File: src/rtl/rtc_bus_sched_pkg.sv
// Shared types and RTC register map for the RTC bus scheduler.
package rtc_bus_sched_pkg;

  // Scheduler FSM states.
  typedef enum logic [1:0] {
    ST_IDLE  = 2'd0,
    ST_START = 2'd1,
    ST_WAIT  = 2'd2,
    ST_DONE  = 2'd3
  } state_e;

  // Owner of the transaction currently on the engine.
  typedef enum logic [1:0] {
    REQ_UART = 2'd0,
    REQ_KEY  = 2'd1,
    REQ_POLL = 2'd2
  } req_id_e;

  // Every access starts at the seconds register; the length selects time-only
  // (sec/min/hour) or the full time+date block.
  localparam logic [7:0] RTC_ADDR_TIME = 8'h00;
  localparam logic [2:0] RTC_LEN_FULL  = 3'd7;
  localparam logic [2:0] RTC_LEN_TIME  = 3'd3;

  // Saturating 8-bit increment for the error counter.
  function automatic logic [7:0] sat_inc8(input logic [7:0] v);
    return (v == 8'hFF) ? v : v + 8'd1;
  endfunction

endpackage

File: src/rtl/rtc_bus_sched_poll.sv
// Poll tick divider: free-running 0..PERIOD-1 counter, tick high on the wrap cycle.
module rtc_poll_tick #(
  parameter int unsigned PERIOD = 5_000_000
) (
  input  logic clk,
  input  logic rst,
  output logic tick
);

  localparam int unsigned CW = (PERIOD > 1) ? $clog2(PERIOD) : 1;
  localparam logic [CW-1:0] LAST = CW'(PERIOD - 1);

  logic [CW-1:0] cnt_q;
  logic [CW-1:0] cnt_d;

  // Wrap detection and next count.
  always_comb begin
    tick  = (cnt_q == LAST);
    cnt_d = tick ? '0 : cnt_q + CW'(1);
  end

  // Counter register.
  always_ff @(posedge clk) begin
    if (rst) cnt_q <= '0;
    else     cnt_q <= cnt_d;
  end

endmodule

File: src/rtl/rtc_bus_sched.sv
// RTC bus scheduler: arbitrates UART set, key adjust and periodic poll reads
// onto a single I2C transaction engine, with timeout, retry and error count.
// Handshake: uart_wr_req / key_wr_req are levels held by the requester until
// the matching one-cycle ack; the ack fires once per request, on success or
// on drop. eng_start is a one-cycle command; eng_done (with eng_nack/eng_rdata)
// is only honoured while the scheduler is waiting for it.
module rtc_bus_sched
  import rtc_bus_sched_pkg::*;
#(
  parameter int unsigned SYSCLKHZ    = 50_000_000,
  parameter int unsigned POLL_HZ     = 10,
  parameter int unsigned TIMEOUT_CYC = 1_000_000,
  parameter int unsigned MAX_RETRY   = 2
) (
  input  logic        clk,
  input  logic        rst,
  input  logic        uart_wr_req,
  input  logic [55:0] uart_wr_data,
  output logic        uart_wr_ack,
  input  logic        key_wr_req,
  input  logic [23:0] key_wr_time,
  output logic        key_wr_ack,
  output logic        eng_start,
  output logic        eng_rw,
  output logic [7:0]  eng_addr,
  output logic [2:0]  eng_len,
  output logic [55:0] eng_wdata,
  input  logic        eng_done,
  input  logic        eng_nack,
  input  logic [55:0] eng_rdata,
  output logic [23:0] time_read,
  output logic [31:0] date_read,
  output logic        read_done,
  output logic [7:0]  err_cnt
);

  localparam int unsigned POLL_PERIOD = SYSCLKHZ / POLL_HZ;
  localparam int unsigned TW = (TIMEOUT_CYC > 1) ? $clog2(TIMEOUT_CYC) : 1;
  localparam int unsigned RW = (MAX_RETRY > 0) ? $clog2(MAX_RETRY + 1) : 1;
  localparam logic [TW-1:0] TMO_LAST  = TW'(TIMEOUT_CYC - 1);
  localparam logic [RW-1:0] RETRY_MAX = RW'(MAX_RETRY);

  state_e        state_q,     state_d;
  req_id_e       owner_q,     owner_d;
  logic          eng_rw_q,    eng_rw_d;
  logic [7:0]    eng_addr_q,  eng_addr_d;
  logic [2:0]    eng_len_q,   eng_len_d;
  logic [55:0]   eng_wdata_q, eng_wdata_d;
  logic [TW-1:0] tmo_q,       tmo_d;
  logic [RW-1:0] retry_q,     retry_d;
  logic          fail_q,      fail_d;
  logic          poll_pend_q, poll_pend_d;
  logic [23:0]   time_read_q, time_read_d;
  logic [31:0]   date_read_q, date_read_d;
  logic [7:0]    err_cnt_q,   err_cnt_d;

  logic tick;
  logic pend_set;
  logic pend_clr;

  rtc_poll_tick #(
    .PERIOD (POLL_PERIOD)
  ) u_poll_tick (
    .clk  (clk),
    .rst  (rst),
    .tick (tick)
  );

  // Next-state, command fields and completion pulses.
  always_comb begin
    state_d     = state_q;
    owner_d     = owner_q;
    eng_rw_d    = eng_rw_q;
    eng_addr_d  = eng_addr_q;
    eng_len_d   = eng_len_q;
    eng_wdata_d = eng_wdata_q;
    tmo_d       = tmo_q;
    retry_d     = retry_q;
    fail_d      = fail_q;
    time_read_d = time_read_q;
    date_read_d = date_read_q;
    err_cnt_d   = err_cnt_q;
    pend_set    = 1'b0;
    pend_clr    = 1'b0;
    eng_start   = 1'b0;
    uart_wr_ack = 1'b0;
    key_wr_ack  = 1'b0;
    read_done   = 1'b0;

    case (state_q)
      ST_IDLE: begin
        // Fixed priority: UART set, then key adjust, then pending poll.
        if (uart_wr_req) begin
          owner_d     = REQ_UART;
          eng_rw_d    = 1'b0;
          eng_addr_d  = RTC_ADDR_TIME;
          eng_len_d   = RTC_LEN_FULL;
          eng_wdata_d = uart_wr_data;
          retry_d     = '0;
          state_d     = ST_START;
        end else if (key_wr_req) begin
          owner_d     = REQ_KEY;
          eng_rw_d    = 1'b0;
          eng_addr_d  = RTC_ADDR_TIME;
          eng_len_d   = RTC_LEN_TIME;
          eng_wdata_d = {32'd0, key_wr_time};
          retry_d     = '0;
          state_d     = ST_START;
        end else if (poll_pend_q) begin
          owner_d     = REQ_POLL;
          eng_rw_d    = 1'b1;
          eng_addr_d  = RTC_ADDR_TIME;
          eng_len_d   = RTC_LEN_FULL;
          eng_wdata_d = '0;
          retry_d     = '0;
          state_d     = ST_START;
        end
      end

      ST_START: begin
        eng_start = 1'b1;
        tmo_d     = '0;
        state_d   = ST_WAIT;
      end

      ST_WAIT: begin
        // Read data is captured on the completing edge so it is already
        // visible while read_done is high in DONE.
        if (eng_done) begin
          fail_d  = eng_nack;
          state_d = ST_DONE;
          if (!eng_nack && eng_rw_q) begin
            time_read_d = eng_rdata[23:0];
            date_read_d = eng_rdata[55:24];
          end
        end else if (tmo_q == TMO_LAST) begin
          fail_d  = 1'b1;
          state_d = ST_DONE;
        end else begin
          tmo_d = tmo_q + TW'(1);
        end
      end

      ST_DONE: begin
        // A retry re-issues the same command fields straight from DONE;
        // everything else returns to IDLE for the next grant.
        if (!fail_q) begin
          state_d = ST_IDLE;
          if (eng_rw_q) begin
            read_done = 1'b1;
            pend_clr  = 1'b1;
          end else begin
            uart_wr_ack = (owner_q == REQ_UART);
            key_wr_ack  = (owner_q == REQ_KEY);
            pend_set    = 1'b1;
          end
        end else if (retry_q < RETRY_MAX) begin
          retry_d = retry_q + RW'(1);
          state_d = ST_START;
        end else begin
          state_d   = ST_IDLE;
          err_cnt_d = sat_inc8(err_cnt_q);
          if (eng_rw_q) begin
            pend_clr = 1'b1;
          end else begin
            uart_wr_ack = (owner_q == REQ_UART);
            key_wr_ack  = (owner_q == REQ_KEY);
          end
        end
      end

      default: state_d = ST_IDLE;
    endcase

    // A tick wrap in the same cycle as a clear keeps the poll pending.
    poll_pend_d = poll_pend_q;
    if (pend_clr)          poll_pend_d = 1'b0;
    if (pend_set || tick)  poll_pend_d = 1'b1;
  end

  // State and datapath registers; reset leaves a poll pending.
  always_ff @(posedge clk) begin
    if (rst) begin
      state_q     <= ST_IDLE;
      owner_q     <= REQ_POLL;
      eng_rw_q    <= 1'b0;
      eng_addr_q  <= '0;
      eng_len_q   <= '0;
      eng_wdata_q <= '0;
      tmo_q       <= '0;
      retry_q     <= '0;
      fail_q      <= 1'b0;
      poll_pend_q <= 1'b1;
      time_read_q <= '0;
      date_read_q <= '0;
      err_cnt_q   <= '0;
    end else begin
      state_q     <= state_d;
      owner_q     <= owner_d;
      eng_rw_q    <= eng_rw_d;
      eng_addr_q  <= eng_addr_d;
      eng_len_q   <= eng_len_d;
      eng_wdata_q <= eng_wdata_d;
      tmo_q       <= tmo_d;
      retry_q     <= retry_d;
      fail_q      <= fail_d;
      poll_pend_q <= poll_pend_d;
      time_read_q <= time_read_d;
      date_read_q <= date_read_d;
      err_cnt_q   <= err_cnt_d;
    end
  end

  assign eng_rw    = eng_rw_q;
  assign eng_addr  = eng_addr_q;
  assign eng_len   = eng_len_q;
  assign eng_wdata = eng_wdata_q;
  assign time_read = time_read_q;
  assign date_read = date_read_q;
  assign err_cnt   = err_cnt_q;

endmodule

File: config.mk
export PLATFORM = asap7
export DESIGN_NAME = rtc_bus_sched
export DESIGN_NICKNAME = d
export VERILOG_FILES = /design/src/rtl/rtc_bus_sched_pkg.sv /design/src/rtl/rtc_bus_sched_poll.sv /design/src/rtl/rtc_bus_sched.sv
export SDC_FILE = /design/constraint.sdc
export NUM_CORES = 1
export LEC_CHECK = 0
export BUFFER_PORTS_ARGS = -buffer_cell BUFx4_ASAP7_75t_R
export CORE_ASPECT_RATIO = 1.25
export CORE_UTILIZATION = 25
export CORNER = BC
export CTS_BUF_LIST = BUFx8_ASAP7_75t_R
export DETAILED_ROUTE_END_ITERATION = 8
export GPL_TIMING_DRIVEN = 0
export PLACE_DENSITY_LB_ADDON = 0.05
export SLEW_MARGIN = 20
export SYNTH_ARGS = -nofsm -noshare
export SYNTH_HDL_FRONTEND = slang
export SYNTH_SLANG_ARGS = --single-unit
File: constraint.sdc
# times in ps, capacitances in fF
create_clock -name clk -period 220 [get_ports clk]
set_clock_uncertainty 15 [all_clocks]
set_input_delay 11 -clock clk [delete_from_list [all_inputs] [get_ports clk]]
set_output_delay 11 -clock clk [all_outputs]
set_load 2 [all_outputs]
Word-level counts from Yosys, hierarchy flattened
Index checks and enable logic that the tools add are counted.
W data, S select, Z words.

storage, ports and cells
  flip-flop bits (word level) = 183
  input port bits = 142
  output and inout port bits = 136
  logic and storage cells = 104

operators by class
  $add $sub $neg = 4
  $lt $le $gt $ge = 1
  equal/unequal tests = 13
  multiplexer cells = 52
  bitwise operators = 2
  reduce and logical (&&, ||, !) cells = 18

operator list
  operator                 count
  $mux W56                 3
  $mux W20                 2
  $pmux W20 S2             1
  $mux W2                  13
  $mux W1                  25
  $mux W8                  3
  $add A23 B1 Y23 const B  1
  $eq A23 B23 Y1 const B   1
  $add A20 B1 Y20 const B  1
  $eq A20 B20 Y1 const B   1
  $mux W3                  3
  $add A8 B1 Y8 const B    1
  $eq A8 B8 Y1 const B     1
  $ne A2 B2 Y1 const B     4
  $pmux W2 S4              1
  $reduce_and A4 Y1        2
  $reduce_and A2 Y1        3
  $reduce_and A3 Y1        2
  $reduce_bool A2 Y1       3
  $eq A2 B1 Y1 const B     2
  $eq A2 B2 Y1 const B     2
  $logic_not A2 Y1         2
  $ne A4 B4 Y1 const B     1
  $pmux W2 S2              1
  other kinds (9)          11

Longest topological paths before layout
Gate-level depths: netlist of the first run.

  word-level depth = 5
  gate-level depth with buffers = 7

Cells and area by module
A second synthesis of the first run with hierarchy kept.

unflattened totals
  cells, all modules = 924
  area total of the unflattened synthesis = 115.328 sq um

by module, submodules not included
  module         times used  cells an instance  area an instance (sq um)  sequential area each (sq um)
  rtc_bus_sched  1           817                100.383                   44.032
  rtc_poll_tick  1           107                14.944                    6.707

Worst setup path before layout of the first run
No wires, ideal clock.

  path kind = register to register
  start point = reg u_poll_tick.cnt_q[0]
  end point = reg u_poll_tick.cnt_q[21]
  arrival time = 214.9 ps
  data required time = 190.0 ps
  path slack = -24.9 ps
  stages on the path, launching flop included = 7
  buffers on the path = 1
  clock period less this slack = 244.9 ps
  cell sequence = DFFHQNx1 -> OR5x1 -> OR4x1 -> BUFx2 -> OR4x1 -> XOR2x2 -> AND2x2

on the way
  word-level cells in the longest chain between the ends = 2
  elaborated cells on any way between the ends = 3
  those cells by class = 1 x add/sub; 1 x eq/ne; 1 x reduce/logical

ends and longest elaborated chain
  item                                                     line                      text
  from (decl)                                              rtc_bus_sched_poll.sv:13  logic [CW-1:0] cnt_q;
  from (signal assigned)                                   rtc_bus_sched_poll.sv:25  else cnt_q <= cnt_d;
  branches (longest 2 deep; another with $add A23 B1 Y23)  -

Several ways; the timed one is not identified.
A chain may end at the register's enable or synchronous reset.

Worst setup path after layout of the first run
  start point = reg tmo_q[1]
  end point = reg tmo_q[14]

on the way
  word-level cells in the longest chain between the ends = 4
  elaborated cells on any way between the ends = 7
  those cells by class = 1 x add/sub; 2 x eq/ne; 3 x mux; 1 x reduce/logical

ends and longest elaborated chain
  item                    line                  text
  from (decl)             rtc_bus_sched.sv:49   logic [TW-1:0] tmo_q, tmo_d;
  from (signal assigned)  rtc_bus_sched.sv:204  tmo_q <= tmo_d;
  $add A20 B1 Y20         rtc_bus_sched.sv:140  tmo_d = tmo_q + TW'(1);
  $mux W20                rtc_bus_sched.sv:136  end else if (tmo_q == TMO_LAST) begin
  $mux W20                rtc_bus_sched.sv:129  if (eng_done) begin
  $pmux W20 S2            rtc_bus_sched.sv:90   case (state_q)

Parallel ways exist; a longest one is shown, timed or not. The select of a mux whose other input is x is not followed.

==> flow_summary.yaml, run 1 <==
finish:
  final_area_um2: 181.7
  multi_input_area_um2: 50.77
  final_common_cell: "BUFx2"
  insertedDiodeCount: 0
  filler_cell_count: 2373
  final_cell_mix: "BUFx2 (425), BUFx4 (267), DFFHQNx1 (169)"
  area_growth_pct: 60.61
  drive_gt1_frac: 0.6116
  utilization: 0.4080
  regArea_um2: 50.81
  nets: 1712
sta:
  finalHoldViolCount: 0
  slew_headroom: 0.7709
  fin_crit_sh: 1.048
  setup_viol: 10
  fin_crit_ps: 230.5
  rsz0062_at_grt: "yes"
  holdWs_ps: 3.393
  fin_setup_tns_ps: -31.48
  fin_ws_ps: -10.51
  fmax_mhz: 4338
  worstMarginPinSlew_ps: 73.30
  maxSlewViolCount: 0
placement:
  place_area_um2: 145.8
  place.gp.congestion: 0.5330
  portBuffers: 267
  place_hpwl_um: 2443
cts:
  htree_levels: 4
  clockBufferDepth: 2
  tritoncts: "done"
  cts_buffers: 17
  clk_latency_ps: 52
  root_buffer: "BUFx8"
  numClockSinks: 174
  clk_pin_slew_worst_paths_ps: 16
route:
  drcViolationCount: 0
  vias_per_cell: 5.960
  ant_nets: 0
  first_iter_violations: 193
  wl_um: 3470
  vias: 10460
  firstDrtPassIters: 4
  drt-wirelength-per-cell_um: 1.977
die:
  die_area_um2: 542.0
  die_w_um: 21.03
  ios: 278
  start_util: 0.2541
  core_um2: 445.2
  rows: 87
  die_y_um: 25.78
run_status:
  violations: "setup timing"
  status: "finished with violations"
logic_synthesis:
  syn_area_per_cell_um2: 0.1306
  yosys_warnings: 1
  ys.flop_type: "DFFHQNx1"
  synth_seq_cells: 174
  syn_inst: 866
  syn-cell-area_um2: 113.1
  post_synth_num_cell_types: 38
  synthArstFlopShare: 0
  ys_seq_area_frac: 0.4486
global_route:
  grt_pass1_wl_um: 5142
  grt_max_degree: 17
  grt_pass1_vias: 9913
  grtUsageTotal: 0.07539
  gr-total-overflow: 0
critical_path:
  cp.required_ps: 244
  path_max_fanout: 6
  rrSetupSlack_ps: -11
  arrival_ps: 255
  critPathLaunchType: "register"
  critPathKind: "register to register"
  endpoint_kind: "register"
hold_path:
  hold_path.class: "primary input to register"
pwr:
  ir_drop_v: 0.005366
  p_int_mw: 2.061
  pwr-share-seq: 0.458
  leakage_nw: 119.2
  p_per_area_nw_per_um2: 15230
  power_frac_comb: 0.220
  clkPwrFrac: 0.322
  sw_frac_of_total: 0.2550
  p_total_mw: 2.767
  power.switching_uw: 705.4
flow_run:
  drv_cap: 0
power by group through the flow:
stage               logic, mW  clock network [mW]  registers [mW]
floorplan               0.237                   0            1.31
global placement        0.434                   0            1.31
detailed placement      0.433                   0            1.31
CTS                     0.559               0.915            1.27
global route            0.636               0.949            1.27
finish                  0.608               0.892            1.27
worst max-delay path, stage by stage (launching register included):
cell	delay, ps
DFFHQNx1	45
OR5x2	41
OR4x2	36
BUFx6f	16
OR3x1	23
OR5x1	32
OAI22x1	9
registers in the layout (all words and copies together), names as in the netlist:
name	flops
date_read	32
eng_len	2
eng_rw	1
eng_wdata	56
err_cnt	8
fail_q	1
owner_q	2
poll_pend_q	1
retry_q	2
state_q	2
time_read	24
tmo_q	20
u_poll_tick.cnt_q	23
routing by layer:
layer | up-vias | routed length [um] | global-route usage
M1 | 4332 | - | -
M2 | 5481 | 1385 | 0.1631
M3 | 493 | 1648 | 0.1481
M4 | 154 | 263 | 0.02501
M5 | 0 | 172 | 0.03307
M6 | 0 | 0 | 0
M7 | - | 0 | 0
layout make-up:
class | instances | share of cell area
timing repair buffer | 678 | 0.3177
sequential | 174 | 0.2797
multi-input combinational | 472 | 0.2795
inverter | 154 | 0.03732
buffer | 65 | 0.03122
tap | 174 | 0.02793
clock buffer | 20 | 0.01926
clock inverter | 10 | 0.005457
tie | 8 | 0.001926
Yosys cell counts, types with 2 or more instances:
cell	number	area (um2)
NAND2x1	81	7.086
DFFHQNx1	174	50.74
BUFx2	57	4.155
AO221x1	25	3.645
OR4x2	3	0.3499
NOR2x1	18	1.575
AOI21x1	8	0.9331
OR2x2	12	1.050
AO32x1	4	0.4666
AND5x1	7	0.8165
AOI221x1	2	0.4082
AO21x1	10	0.8748
OA21x2	11	1.123
AND3x1	28	2.449
AO22x1	33	4.330
AOI22x1	3	0.4374
OA211x2	88	10.26
OR4x1	18	1.837
XNOR2x2	6	0.9623
BUFx4f	3	0.3499
INVx1	154	6.736
OR5x1	7	0.8165
OR3x1	23	2.012
XOR2x2	5	0.8019
BUFx6f	5	0.7290
AND4x1	5	0.5103
AND2x2	51	4.461
OAI21x1	15	1.750
what timing repair did:
item | CTS | global route
setup buffers | 24 | 7
pin swaps | 14 | 12
gates cloned | 1 | 0
resized for setup | 15 | 19
setup endpoints to repair | 59 | 73
hold buffers | 277 | 103
endpoints found under the hold margin | 155 | 112
path summary, 6_finish.rpt:
path / from / to / depth (start not counted)
min reg2reg: tmo_q[10] / tmo_q[10] / 1
min: eng_done / fail_q / 4
max: tmo_q[1] / tmo_q[14] / 6
max reg2reg: tmo_q[1] / tmo_q[14] / 6
cells by family (layout without fill, tap and decap cells):
kind of cell	after synthesis	after routing	synth area share
xor gates and xnor gates	11	11	0.01560
other	1	8	0.0003867
buffers and inverters	220	927	0.1066
AOI/OAI and AO/OA	203	204	0.2211
and+or+nand+nor	257	257	0.2078
DFF	174	174	0.4486
stage by stage:
| stage | setup slack, ps | cells |
|---|---|---|
| floorplan | -22.04 | 873 |
| global placement | -35.99 | 1314 |
| detailed placement | -34.51 | 1314 |
| CTS | -10.84 | 1646 |
| global route | -14.09 | 1755 |
| finish | -10.51 | 1755 |
No activity file was read; power rests on OpenSTA's default activity.
==> inputs of run 2 (changes only) <==
--- a/config.mk
+++ b/config.mk
@@ -7,6 +7,7 @@
 export LEC_CHECK = 0
 export BUFFER_PORTS_ARGS = -buffer_cell BUFx4_ASAP7_75t_R
 export CORE_ASPECT_RATIO = 1.25
+export CORE_MARGIN = 0.5
 export CORE_UTILIZATION = 25
 export CORNER = BC
 export CTS_BUF_LIST = BUFx8_ASAP7_75t_R
==> constraint.sdc (replaced) <==
# times in ps, capacitances in fF
create_clock -name clk -period 248 [get_ports clk]
set_clock_uncertainty 15 [all_clocks]
set_input_delay 12.4 -clock clk [delete_from_list [all_inputs] [get_ports clk]]
set_output_delay 12.4 -clock clk [all_outputs]
set_load 2 [all_outputs]
==> run 2 against run 1 <==
Net effect:
- the flow now finishes without violations
- final area fell by 2.4%
- clock power is 7.2% lower
- combinational power is 15% lower
- count of clock-buffer cells in the layout grew 2
- register-to-register slack better by 17 ps
- first-iteration DRC count down 30%
- die area fell by 8.5%
- via count shrank 2.2%
- sequential power decreased by 12%
- cell count fell by 2.6%
==> flow_summary.yaml, run 2 (synthesis results as in run 1) <==
run_status:
  status: "completed"
sta:
  fin_crit_sh: 0.9756
  fin_crit_ps: 242.0
  worstMarginPinSlew_ps: 68.64
  finalHoldViolCount: 0
  fin_setup_tns_ps: 0
  setup_viol: 0
  holdWs_ps: 2.294
  fmax_mhz: 4133
  fin_ws_ps: 6.045
  slew_headroom: 0.7855
  maxSlewViolCount: 0
  rsz0062_at_grt: "yes"
finish:
  insertedDiodeCount: 0
  filler_cell_count: 2433
  largest_register_ffs: 56
  final_cell_mix: "BUFx2 (409), BUFx4 (267), DFFHQNx1 (170)"
  utilization: 0.3981
  area_growth_pct: 56.70
  stdcell_count: 1709
  drive_gt1_frac: 0.5935
  final_area_um2: 177.2
  final_common_cell: "BUFx2"
  nets: 1664
critical_path:
  critPathKind: "register to register"
  arrival_ps: 269
  worstPathCellList: "BUFx4f > NAND2x1 > OR4x1 > BUFx2 > BUFx2 > NAND2x1 > OA211x2 > BUFx2"
  slowest_delay_ps: 38
  critical_path_buf_inv_count: 4
  cp.required_ps: 275
  path_max_fanout: 10
  endpoint_kind: "register"
  crit_top_cell: "BUFx2"
  critical-path-top-delay-family: "buffers and inverters"
  critPathLaunchType: "register"
  crit_slowest_cell: "DFFHQNx1"
cts:
  root_buffer: "BUFx8"
  clockBufferDepth: 2
  clk_latency_ps: 51
  numClockSinks: 174
  clk_pin_slew_worst_paths_ps: 15
  tritoncts: "done"
  htree_levels: 4
  cts_buffers: 17
die:
  core_um2: 445.2
  start_util: 0.2541
  rows: 87
  die_y_um: 24.78
  die_w_um: 20.03
  die_area_um2: 496.2
  ios: 278
placement:
  place_area_um2: 145.7
  portBuffers: 267
  place.gp.congestion: 0.5401
  place_hpwl_um: 2294
  pre_cts_ws_ps: -10.44
  dp.cells: 1314
route:
  drt-wirelength-per-cell_um: 1.903
  vias: 10232
  drcViolationCount: 0
  wl_um: 3252
  ant_nets: 0
  first_iter_violations: 136
  vias_per_cell: 5.987
  firstDrtPassIters: 4
hold_path:
  hold_path.class: "primary input to register"
pwr:
  ir_drop_v: 0.005206
  leakage_nw: 114.8
  p_per_area_nw_per_um2: 13910
  p_total_mw: 2.465
global_route:
  grt_max_degree: 17
  grt_pass1_wl_um: 4960
  gr-total-overflow: 0
  grtUsageTotal: 0.07892
  grt_pass1_vias: 9887
flow_run:
  drv_cap: 0
## run 2: worst min-delay path, cell delays in order
cell	delay, ps
BUFx4	15
AO221x1	18
BUFx2	12
OA211x2	22
## run 2: path summary, 6_finish.rpt
path                                      startpoint              endpoint  slack (ps)  depth (start not counted)
worst min-delay path                 uart_wr_data[7]          eng_wdata[7]           2                          4
worst min register to register  u_poll_tick.cnt_q[4]  u_poll_tick.cnt_q[4]          30                          2
worst max register to register            state_q[0]         time_read[23]           6                          8
worst max-delay path                      state_q[0]         time_read[23]           6                          8
## run 2: layer usage
layer / vias to the layer above / global-route usage / part of all wire / routed length, um
M1: 4235 / - / - / -
M2: 5407 / 0.1705 / 0.41 / 1336
M3: 431 / 0.1572 / 0.48 / 1560
M4: 159 / 0.02410 / 0.060 / 196
M5: 0 / 0.03379 / 0.049 / 158
M6: 0 / 0 / 0 / 0
M7: - / 0 / 0 / 0
## run 2: timing repair
item,CTS,global route
hold endpoints to repair,154,24
pin swaps,3,5
setup endpoints to repair,4,30
gates resized for setup,4,2
hold buffers,272,81
cloned,0,0
setup buffers,8,2
## run 2: power breakdown
group          internal (mW)  total, mW  switching [mW]
combinational          0.317      0.514           0.197
clock                  0.420      0.828           0.408
sequential              1.11       1.12          0.0134
## run 2: area by class of cell
class	count	area, um2	share of cell area
timing repair buffer	630	53.86	0.3039
sequential	174	50.80	0.2866
multi-input combinational	471	50.29	0.2837
inverter	154	6.736	0.03800
buffer	66	5.336	0.03011
tap	174	5.074	0.02863
clock buffer	22	3.849	0.02172
clock inverter	10	0.9623	0.005429
tie	8	0.3499	0.001974
